<file path="config.mk">
export PLATFORM = asap7
export DESIGN_NAME = vga_scan_out_flat
export DESIGN_NICKNAME = d
export VERILOG_FILES = /design/src/rtl/vga_scan_out_if.sv /design/src/rtl/vga_scan_out.sv /design/src/flat_wrapper.sv
export SDC_FILE = /design/constraint.sdc
export NUM_CORES = 1
export LEC_CHECK = 0
export ABC_AREA = 1
export BUFFER_PORTS_ARGS = -buffer_cell BUFx2_ASAP7_75t_R
export CAP_MARGIN = 20
export CORE_ASPECT_RATIO = 0.9
export CORE_UTILIZATION = 45
export CORNER = TC
export DETAILED_ROUTE_END_ITERATION = 16
export HOLD_SLACK_MARGIN = 3.0
export PLACE_DENSITY = 0.64
export SYNTH_ARGS = -nofsm -noshare
export SYNTH_HDL_FRONTEND = slang
export SYNTH_SLANG_ARGS = --single-unit
</file>
<file path="constraint.sdc">
# times in ps, capacitances in fF
create_clock -name CLK -period 336 [get_ports CLK]
set_clock_uncertainty 5 [all_clocks]
set_input_delay 84 -clock CLK [delete_from_list [all_inputs] [get_ports CLK]]
set_output_delay 84 -clock CLK [all_outputs]
set_load 3 [all_outputs]
</file>
<file path="src/rtl/vga_scan_out_if.sv">
// Framebuffer read port and VGA pin bundle between vga_scan_out and its neighbours.
interface vga_scan_out_if;
    logic [11:0] x;
    logic [11:0] y;
    logic [5:0]  rgb_data;
    logic        vga_h_out;
    logic        vga_v_out;
    logic [11:0] vga_data;
    logic        frame_start;

    modport master (
        output x, y, vga_h_out, vga_v_out, vga_data, frame_start,
        input  rgb_data
    );

    modport slave (
        input  x, y, vga_h_out, vga_v_out, vga_data, frame_start,
        output rgb_data
    );
endinterface

</file>
<file path="src/rtl/vga_scan_out.sv">
// Raster timing generator and RGB222->RGB444 pixel stage for the snake framebuffer.
// Sync and data leave through the same RD_LAT+1 pixel-period pipeline so they stay aligned.
module vga_scan_out #(
    parameter int unsigned H_ACTIVE = 800,
    parameter int unsigned H_FP     = 56,
    parameter int unsigned H_SYNC   = 120,
    parameter int unsigned H_BP     = 64,
    parameter int unsigned V_ACTIVE = 600,
    parameter int unsigned V_FP     = 37,
    parameter int unsigned V_SYNC   = 6,
    parameter int unsigned V_BP     = 23,
    parameter int unsigned HS_POL   = 1,
    parameter int unsigned VS_POL   = 1,
    parameter int unsigned PIX_DIV  = 2,
    parameter int unsigned RD_LAT   = 1
) (
    input  logic           CLK,
    input  logic           RESET,
    vga_scan_out_if.master bus
);
    localparam int unsigned CW      = 12;
    localparam int unsigned H_TOTAL = H_ACTIVE + H_FP + H_SYNC + H_BP;
    localparam int unsigned V_TOTAL = V_ACTIVE + V_FP + V_SYNC + V_BP;
    localparam int unsigned DW      = (PIX_DIV > 1) ? $clog2(PIX_DIV) : 1;
    localparam logic        HS_ON   = 1'(HS_POL);
    localparam logic        VS_ON   = 1'(VS_POL);

    logic [DW-1:0]     div;
    logic              pe;
    logic [CW-1:0]     h;
    logic [CW-1:0]     v;
    logic              h_last;
    logic              v_last;
    logic              act;
    logic              hs;
    logic              vs;
    logic [RD_LAT-1:0] act_sr;
    logic [RD_LAT-1:0] hs_sr;
    logic [RD_LAT-1:0] vs_sr;

    function automatic logic [11:0] expand(input logic [5:0] c);
        return {c[5:4], c[5:4], c[3:2], c[3:2], c[1:0], c[1:0]};
    endfunction

    // Pixel enable: with PIX_DIV=1 div is pinned at 0 and pe is always high.
    assign pe = (div == DW'(PIX_DIV - 1));

    always_ff @(posedge CLK) begin
        if (RESET) begin
            div <= '0;
        end else if (pe) begin
            div <= '0;
        end else begin
            div <= div + DW'(1);
        end
    end

    assign h_last = (h == CW'(H_TOTAL - 1));
    assign v_last = (v == CW'(V_TOTAL - 1));

    // Raster position counters.
    always_ff @(posedge CLK) begin
        if (RESET) begin
            h <= '0;
            v <= '0;
        end else if (pe) begin
            if (h_last) begin
                h <= '0;
                v <= v_last ? '0 : v + CW'(1);
            end else begin
                h <= h + CW'(1);
            end
        end
    end

    // Stage-0 decode straight from the counters.
    assign act = (h < CW'(H_ACTIVE)) && (v < CW'(V_ACTIVE));
    assign hs  = (h >= CW'(H_ACTIVE + H_FP)) && (h < CW'(H_ACTIVE + H_FP + H_SYNC));
    assign vs  = (v >= CW'(V_ACTIVE + V_FP)) && (v < CW'(V_ACTIVE + V_FP + V_SYNC));

    // Read address clamps to 0 in blanking so it never leaves the framebuffer.
    assign bus.x = (h < CW'(H_ACTIVE)) ? h : '0;
    assign bus.y = (v < CW'(V_ACTIVE)) ? v : '0;

    // Delay line matching the framebuffer read latency; newest bit at index 0.
    always_ff @(posedge CLK) begin
        if (RESET) begin
            act_sr <= '0;
            hs_sr  <= '0;
            vs_sr  <= '0;
        end else if (pe) begin
            act_sr <= RD_LAT'({act_sr, act});
            hs_sr  <= RD_LAT'({hs_sr, hs});
            vs_sr  <= RD_LAT'({vs_sr, vs});
        end
    end

    // Pin register; frame_start is a single CLK pulse after the wrap edge.
    always_ff @(posedge CLK) begin
        if (RESET) begin
            bus.vga_data    <= '0;
            bus.vga_h_out   <= ~HS_ON;
            bus.vga_v_out   <= ~VS_ON;
            bus.frame_start <= 1'b0;
        end else begin
            bus.frame_start <= pe && h_last && v_last;
            if (pe) begin
                bus.vga_data  <= act_sr[RD_LAT-1] ? expand(bus.rgb_data) : 12'h000;
                bus.vga_h_out <= hs_sr[RD_LAT-1] ? HS_ON : ~HS_ON;
                bus.vga_v_out <= vs_sr[RD_LAT-1] ? VS_ON : ~VS_ON;
            end
        end
    end
endmodule

</file>
<file path="src/flat_wrapper.sv">
// flat-port wrapper written by rule: the top's interface ports become plain ports
module vga_scan_out_flat 
#(
    parameter int unsigned H_ACTIVE = 800,
    parameter int unsigned H_FP     = 56,
    parameter int unsigned H_SYNC   = 120,
    parameter int unsigned H_BP     = 64,
    parameter int unsigned V_ACTIVE = 600,
    parameter int unsigned V_FP     = 37,
    parameter int unsigned V_SYNC   = 6,
    parameter int unsigned V_BP     = 23,
    parameter int unsigned HS_POL   = 1,
    parameter int unsigned VS_POL   = 1,
    parameter int unsigned PIX_DIV  = 2,
    parameter int unsigned RD_LAT   = 1
)
  (CLK, RESET, bus_x, bus_y, bus_vga_h_out, bus_vga_v_out, bus_vga_data, bus_frame_start, bus_rgb_data);
  vga_scan_out_if bus_i ();
  input  logic CLK;
  input  logic RESET;
  output wire logic [$bits(bus_i.x)-1:0] bus_x;
  output wire logic [$bits(bus_i.y)-1:0] bus_y;
  output wire logic [$bits(bus_i.vga_h_out)-1:0] bus_vga_h_out;
  output wire logic [$bits(bus_i.vga_v_out)-1:0] bus_vga_v_out;
  output wire logic [$bits(bus_i.vga_data)-1:0] bus_vga_data;
  output wire logic [$bits(bus_i.frame_start)-1:0] bus_frame_start;
  input wire logic [$bits(bus_i.rgb_data)-1:0] bus_rgb_data;
  assign bus_x = bus_i.x;
  assign bus_y = bus_i.y;
  assign bus_vga_h_out = bus_i.vga_h_out;
  assign bus_vga_v_out = bus_i.vga_v_out;
  assign bus_vga_data = bus_i.vga_data;
  assign bus_frame_start = bus_i.frame_start;
  assign bus_i.rgb_data = bus_rgb_data;
  vga_scan_out #(.H_ACTIVE(H_ACTIVE), .H_FP(H_FP), .H_SYNC(H_SYNC), .H_BP(H_BP), .V_ACTIVE(V_ACTIVE), .V_FP(V_FP), .V_SYNC(V_SYNC), .V_BP(V_BP), .HS_POL(HS_POL), .VS_POL(VS_POL), .PIX_DIV(PIX_DIV), .RD_LAT(RD_LAT)) u_core (.CLK(CLK), .RESET(RESET), .bus(bus_i));
endmodule
</file>
Word level (Yosys, flattened, before mapping)
Index checks and enable logic that the tools add are counted.
{"block": "classes", "add_sub_neg": 3, "order_cmp": 6, "eq_ne": 2, "muxes": 7, "reduce_logical": 7}
{"operator": "$mux W12", "n": 5}
{"operator": "$lt A12 B10 Y1 const B", "n": 4}
{"operator": "$add A12 B1 Y12 const B", "n": 2}
{"operator": "$ge A12 B10 Y1 const B", "n": 2}
{"operator": "$eq A12 B10 Y1 const B", "n": 1}
{"operator": "$eq A12 B11 Y1 const B", "n": 1}
{"operator": "$logic_and A1 B1 Y1", "n": 5}
{"operator": "$mux W1", "n": 2}
{"operator": "$reduce_and A2 Y1", "n": 1}
{"operator": "$reduce_or A2 Y1", "n": 1}
{"operator": "$add A1 B1 Y1 const B", "n": 1}
{"block": "word_totals", "ff_bits": 43, "in_bits": 8, "output_inout_bits": 39, "wordCells": 35}

Logic depth before layout (Yosys ltp)
Gate-level depths: netlist of run 1.
{"block": "logic_depth", "ltp_word": 3, "depth_mapped": 10, "depth_no_buf": 9}

Least setup slack after synthesis of run 1
OpenSTA, ideal clock, no wires.
{"block": "synth_timing", "path_type": "flip-flop to output port", "from": "register u_core.v[7]", "to": "output port bus_y[0]", "t_arrival_ps": 220.2, "required_time_ps": 247.0, "slack_ps": 26.8, "stages_incl_launch_ff": 7, "n_path_buf": 1, "cell_sequence": "DFFHQNx1 -> INVx1 -> AO21x1 -> AO21x1 -> AO21x1 -> BUFx3 -> NOR2x1"}
{"block": "synth_between", "elab_chain_len": 2}
{"element": "start, declared", "line": "vga_scan_out.sv:31", "text": "logic [CW-1:0] v;"}
{"element": "start signal, assigned", "line": "vga_scan_out.sv:69", "text": "v <= v_last ? '0 : v + CW'(1);"}
{"element": "$lt A12 B10 Y1", "line": "vga_scan_out.sv:83", "text": "assign bus.y = (v < CW'(V_ACTIVE)) ? v : '0;"}
{"element": "$mux W12", "line": "vga_scan_out.sv:83"}
{"element": "end, declared", "line": "flat_wrapper.sv:22", "text": "output wire logic [$bits(bus_i.y)-1:0] bus_y;"}
Every way passes these cells.

Worst setup path in the final report of run 1
{"block": "layout_timing", "from": "register u_core.v[7]", "to": "output port bus_y[1]"}
Same word-level chain as after synthesis.

==> results.toml, run 1 <==
[placed_design]
hpwl_um = 485
place_area_um2 = 38.9
routabilityCongestion = 0.579
port-buffer-count = 42
dp_slack_ps = 22.1
dp.cells = 384

[power_and_ir_drop]
p_leak_nw = 44.9
powerDensity_nw_per_um2 = 5820
power.internal_w = 0.000186
p_comb_share_pct = 7.4
vdd_drop_max_uv = 2500
power_frac_seq_pct = 53.3
swShare_pct = 25.5
p_clk_share_pct = 39.3
p_switching_w = 0.0000634

[drt]
drc = 0
final_antenna_net_count = 0
routed-via-count = 2523
wl_m4_um = 61
totalWireLength_um = 634
via_per_inst = 6.17
first_pass_iters = 3
routedWlPerCell_um = 1.55
dr_wl_m3_um = 295
wl_m2_um = 263
drt_iter0_markers = 51

[floorplanning]
initial_core_util_pct = 46.6
core_region_area_um2 = 74.8
pin_count = 47
die_area_um2 = 117
die_x_um = 11.3
rows = 30
die_h_um = 10.4

[timing]
setup_ws_ps = -11.3
worst_slew_pin_slew_ps = 95.1
finalMaxSlewViolations = 0
post-route-period-util_pct = 103
period_needed_ps = 347
hold_violations = 0
rsz0062_at_grt = "yes"
fin_hold_ws_ps = 39.9
slew_headroom_pct = 70.3
setup_violations = 8
fmax_mhz = 2880

[final_layout]
fillers = 418
syn_to_final_growth_pct = 22.6
final_util_pct = 57.2
n_antenna_cell = 0
multi_input_area_um2 = 20.3
drive_gt1_share_pct = 37.0
layout.nets = 356
stdcell_area_um2 = 42.8
final_cells = 409
final-seq-area_um2 = 10.8

[synth]
syn_inst = 287
ys.flop_type = "DFFHQNx1"
synth_warnings = 1
synth_area_um2 = 34.9
avgSynthCellArea_um2 = 0.122
synth.ff_latch_count = 37
synthTopCellsByArea = "DFFHQNx1 (31%), NOR2x1 (10%), NAND2x1 (7.5%)"
seq_area_frac_synth_pct = 30.9
synthArstFlopShare_pct = 0
yosysUniqueCellTypes = 37
yosysTopAreaCell = "DFFHQNx1"
synth_top_cell_area_share_pct = 30.9

[critical_path]
r2r_cells = 8
path_cells = "INVx1 -> AO21x1 -> AO21x1 -> AO21x2 -> NOR2x1 -> BUFx3"
path_buf_inv = 2
arrival_ps = 258
crit_top_cell = "AO21x1"
criticalPathCategory = "reg2out"
reg2reg_from = "u_core.h[9]$_SDFFE_PP0P_"
crit_family = "compound AO/OA/AOI/OAI gates"
cp_max_fo = 5
slowest_delay_ps = 62
worstSetupStartpointType = "register"
reg2reg_setup_slack_ps = 48
cp_slowest_cell = "DFFHQNx1"
critPathCaptureType = "output pin"
required_ps = 247
reg2reg_to = "u_core.v[7]$_SDFFE_PP0P_"

[cts]
hold_buffers = 0
clockRootBuffer = "BUFx2"
cts_sinks = 37
clock_path_buffers = 2
clk_latency_ps = 55
clkSlewWorstSetupHoldPaths_ps = 42
cts_inserted_buffers = 5
cts_tree = "built"
htree_levels = 2

[status]
violations = "negative setup slack"
outcome = "complete, but fails checks"

[min_path]
hold_end = "u_core.bus.vga_data[9]$_SDFFE_PP0P_"
hold_path_class = "in2reg"
min_from = "bus_rgb_data[5]"
hold_depth = 2

[job]
drv_cap = 0

[grt]
grt-ovfl-total = 0
grt_pass1_wl_um = 1040
grt_pass1_vias = 2285
grt_start_max_net_pins = 14
grt_usage_pct = 6.84
## stage by stage
stage          TNS [ps]  total power [W]
2_1_floorplan         0         0.000154
3_3_place_gp          0         0.000157
3_5_place_dp          0         0.000157
4_1_cts           -65.5         0.000250
5_1_grt            -235         0.000255
6_report          -66.9         0.000249
## per-layer routing
metal | vias to the layer above | GRT usage, % | share of wire [%]
M1 | 1023 | - | -
M2 | 1347 | 16.8 | 41
M3 | 123 | 12.7 | 47
M4 | 30 | 2.11 | 9.6
M5 | 0 | 1.88 | 2.2
M6 | 0 | 0 | 0
M7 | - | 0 | 0
## worst register-to-register path, stage delays in order, from the launching register on
cell and delay (ps):
DFFHQNx1 65, BUFx3 30, NAND2x1 25, NOR2x1 22, NAND2x2 21, NOR2x2 36, NAND2x1 34, NOR2x1 21
NOR3x1 13
## worst max-delay path by stage
| stage | startpoint | end | cells past startpoint |
|---|---|---|---|
| after floorplan | u_core.v[7]$_SDFFE_PP0P_ | bus_y[0] | 6 |
| after global placement | u_core.v[4]$_SDFFE_PP0P_ | bus_y[1] | 5 |
| after detailed placement | u_core.v[4]$_SDFFE_PP0P_ | bus_y[1] | 5 |
| after CTS | u_core.v[7]$_SDFFE_PP0P_ | bus_y[1] | 6 |
| after global routing | u_core.v[7]$_SDFFE_PP0P_ | bus_y[0] | 6 |
| final | u_core.v[7]$_SDFFE_PP0P_ | bus_y[1] | 6 |
## flip-flops by register name, indices dropped and copies added (netlist names)
register                cells
u_core.bus.vga_data         6
u_core.bus.vga_h_out        1
u_core.v                   12
u_core.vs_sr                1
u_core.div                  1
u_core.h                   12
u_core.hs_sr                1
u_core.bus.frame_start      1
u_core.bus.vga_v_out        1
u_core.act_sr               1
## placed cells by master, fill, tap and decap left out, types with 6 or more instances in the layout
cell type | Yosys | layout
AO32x1 | 6 | 6
INVx1 | 41 | 39
BUFx3 | 5 | 41
NOR2x2 | 7 | 13
AO21x1 | 10 | 8
NOR3x1 | 10 | 10
NAND2x1 | 30 | 29
AND3x1 | 14 | 14
AOI21x1 | 10 | 10
DFFHQNx1 | 37 | 36
NAND2x2 | 6 | 7
BUFx6f | 1 | 9
OAI21x1 | 11 | 11
NOR2x1 | 40 | 34
BUFx2 | 14 | 28
AND2x2 | 8 | 6
NAND3x1 | 6 | 6
## power by group through the flow
stage | combinational, W | clock [W] | sequential, W
2_1_floorplan | 0.0000159 | 0 | 0.000138
3_3_place_gp | 0.0000180 | 0 | 0.000139
3_5_place_dp | 0.0000180 | 0 | 0.000139
4_1_cts | 0.0000181 | 0.0000992 | 0.000133
5_1_grt | 0.0000195 | 0.000102 | 0.000133
6_report | 0.0000184 | 0.0000979 | 0.000133
## kinds of logic (layout without fill, tap and decap cells)
logic type / Yosys count / count (layout) / synth area share [%]
other: 1 / 4 / 0.125
XOR/XNOR: 1 / 1 / 0.460
AO/OA/AOI/OAI: 48 / 49 / 16.0
buffers and inverters: 68 / 126 / 12.6
AND/OR/NAND/NOR: 132 / 132 / 39.9
flip-flops: 37 / 37 / 30.9
## cell usage after synthesis (all sizes together), types with 3 or more instances
| cell | instances |
|---|---|
| AND2 | 9 |
| AND3 | 16 |
| AO21 | 10 |
| AO32 | 6 |
| AOI21 | 10 |
| BUF | 23 |
| DFFHQN | 37 |
| INV | 45 |
| NAND2 | 36 |
| NAND3 | 7 |
| NOR2 | 47 |
| NOR3 | 10 |
| OAI21 | 11 |
| OR3 | 3 |
| OR4 | 3 |
## what timing repair did
action / in CTS / in global routing
setup buffers: 11 / 4
endpoints found under the hold margin: 0 / 0
gates cloned: 2 / 0
gates resized for setup: 19 / 27
endpoints found under the setup margin: 19 / 19
pin swaps: 4 / 5
## layout make-up
class | count | share of cell area (%)
flip-flops and latches | 37 | 25.3
repair buffers | 73 | 15.4
tie cells | 4 | 0.409
clock inverters | 2 | 0.409
well taps | 60 | 4.09
inverters | 45 | 5.08
clock buffers | 6 | 1.87
multi-input cells | 182 | 47.5
Power figures use the tool's default switching activity.
==> run 2, diff against run 1 <==
Settings changed: CORE_UTILIZATION 45 to 57, PLACE_DENSITY 0.64 to 0.78.
==> results.toml, run 2 (synthesis gave the netlist of run 1 again) <==
[critical_path]
cp_max_fo = 5
worstSetupStartpointType = "register"
crit_family = "compound AO/OA/AOI/OAI gates"
required_ps = 247
arrival_ps = 259
slowest_delay_ps = 62
cp_slowest_cell = "DFFHQNx1"
path_buf_inv = 2
criticalPathCategory = "reg2out"
critPathCaptureType = "output pin"
crit_top_cell = "AO21x1"
path_cells = "INVx1 -> AO21x1 -> AO21x1 -> AO21x2 -> NOR2x1 -> BUFx3"

[grt]
grt_usage_pct = 8.31
grt_pass1_wl_um = 1030
grt_pass1_vias = 2350
grt-ovfl-total = 0
grt_start_max_net_pins = 13

[final_layout]
final_cell_mix = "INVx1 (40), NOR2x1 (40), BUFx3 (40)"
reg_top3 = "u_core.h (12), u_core.v (12), u_core.bus.vga_data (6)"
syn_to_final_growth_pct = 18.4
n_antenna_cell = 0
layout.nets = 357
drive_gt1_share_pct = 35.4

[drt]
routedWlPerCell_um = 1.58
via_per_inst = 6.17
drc = 0
drt_iter0_markers = 40
routed-via-count = 2493
first_pass_iters = 3
totalWireLength_um = 638
final_antenna_net_count = 0

[floorplanning]
core_region_area_um2 = 59.8
die_area_um2 = 96.5
rows = 27
die_h_um = 9.42
pin_count = 47
die_x_um = 10.2
initial_core_util_pct = 58.3

[min_path]
hold_path_class = "in2reg"

[cts]
clock_path_buffers = 2
clockRootBuffer = "BUFx2"
htree_levels = 2
cts_tree = "built"
cts_sinks = 37
hold_buffers = 0
clk_latency_ps = 54
clkSlewWorstSetupHoldPaths_ps = 36
cts_inserted_buffers = 5

[timing]
period_needed_ps = 348
hold_violations = 0
worst_slew_pin_slew_ps = 117
post-route-period-util_pct = 103
slew_headroom_pct = 63.6
fmax_mhz = 2880
finalMaxSlewViolations = 0
setup_ws_ps = -11.6
rsz0062_at_grt = "yes"
setup_violations = 8
finalSetupTns_ps = -62.9

[status]
outcome = "complete, but fails checks"
violations = "negative setup slack"

[job]
drv_cap = 0

[placed_design]
hpwl_um = 476
dp_slack_ps = 18.8
port-buffer-count = 42
routabilityCongestion = 0.528

[power_and_ir_drop]
powerDensity_nw_per_um2 = 5460
p_leak_nw = 41.4
power.total_w = 0.000225
vdd_drop_max_uv = 2070
## run 2: cell types whose count changed in the layout (fill, tap and decap cells not counted), moves of 2 or more
cell	before	now
AND2x2	6	8
AND2x4	3	1
BUFx2	28	38
BUFx4f	0	2
BUFx6f	9	0
NOR2x1	34	40
NOR2x2	13	7
## run 2: power by group
part | leakage (nW) | switching, W | internal, W
clock network | 0.767 | 0.0000469 | 0.0000281
logic | 32.4 | 0.0000115 | 0.00000611
registers | 8.23 | 0.00000170 | 0.000131
## run 2: repair_timing
item / CTS / global route
pin swaps: 5 / 5
endpoints found under the setup margin: 18 / 19
gates cloned: 2 / 0
gates resized for setup: 15 / 2
setup buffers: 8 / 11
## run 2: area by class of cell
class                      instances  area, um2
timing repair buffer              73       5.90
fill                             342       18.5
clock inverter                     1      0.117
sequential                        37       10.8
tap                               54       1.57
tie                                4      0.175
clock buffer                       7      0.598
multi-input combinational        183       20.0
inverter                          45       2.16
## run 2: through the flow
step	area [um2]	util, %	instances	hold slack [ps]
final	41.3	69.0	404	43.6
after CTS	40.3	67.4	393	42.3
after detailed placement	38.5	64.3	375	59.1
after global routing	41.3	69.0	404	38.9
after floorplan	35.0	-	290	59.1
after global placement	38.5	64.3	375	58.6
## run 2: path summary, 6_finish.rpt
path	from	endpoint	slack, ps	cells after the start
setup / recovery	u_core.v[7]$_SDFFE_PP0P_	bus_y[3]	-12	6
hold reg to reg	u_core.vs_sr$_SDFFE_PP0P_	u_core.bus.vga_v_out$_SDFFE_PP0P_	57	2
hold / removal	bus_rgb_data[5]	u_core.bus.vga_data[9]$_SDFFE_PP0P_	44	2
setup reg to reg	u_core.h[9]$_SDFFE_PP0P_	u_core.v[7]$_SDFFE_PP0P_	40	8
## run 2: routing by layer
metal	track usage (%)	vias up	routed length, um
M7	0	-	0
M6	0	0	0
M5	2.36	0	17
M4	3.05	24	70
M3	16.1	119	308
M2	18.9	1324	242
M1	-	1026	-
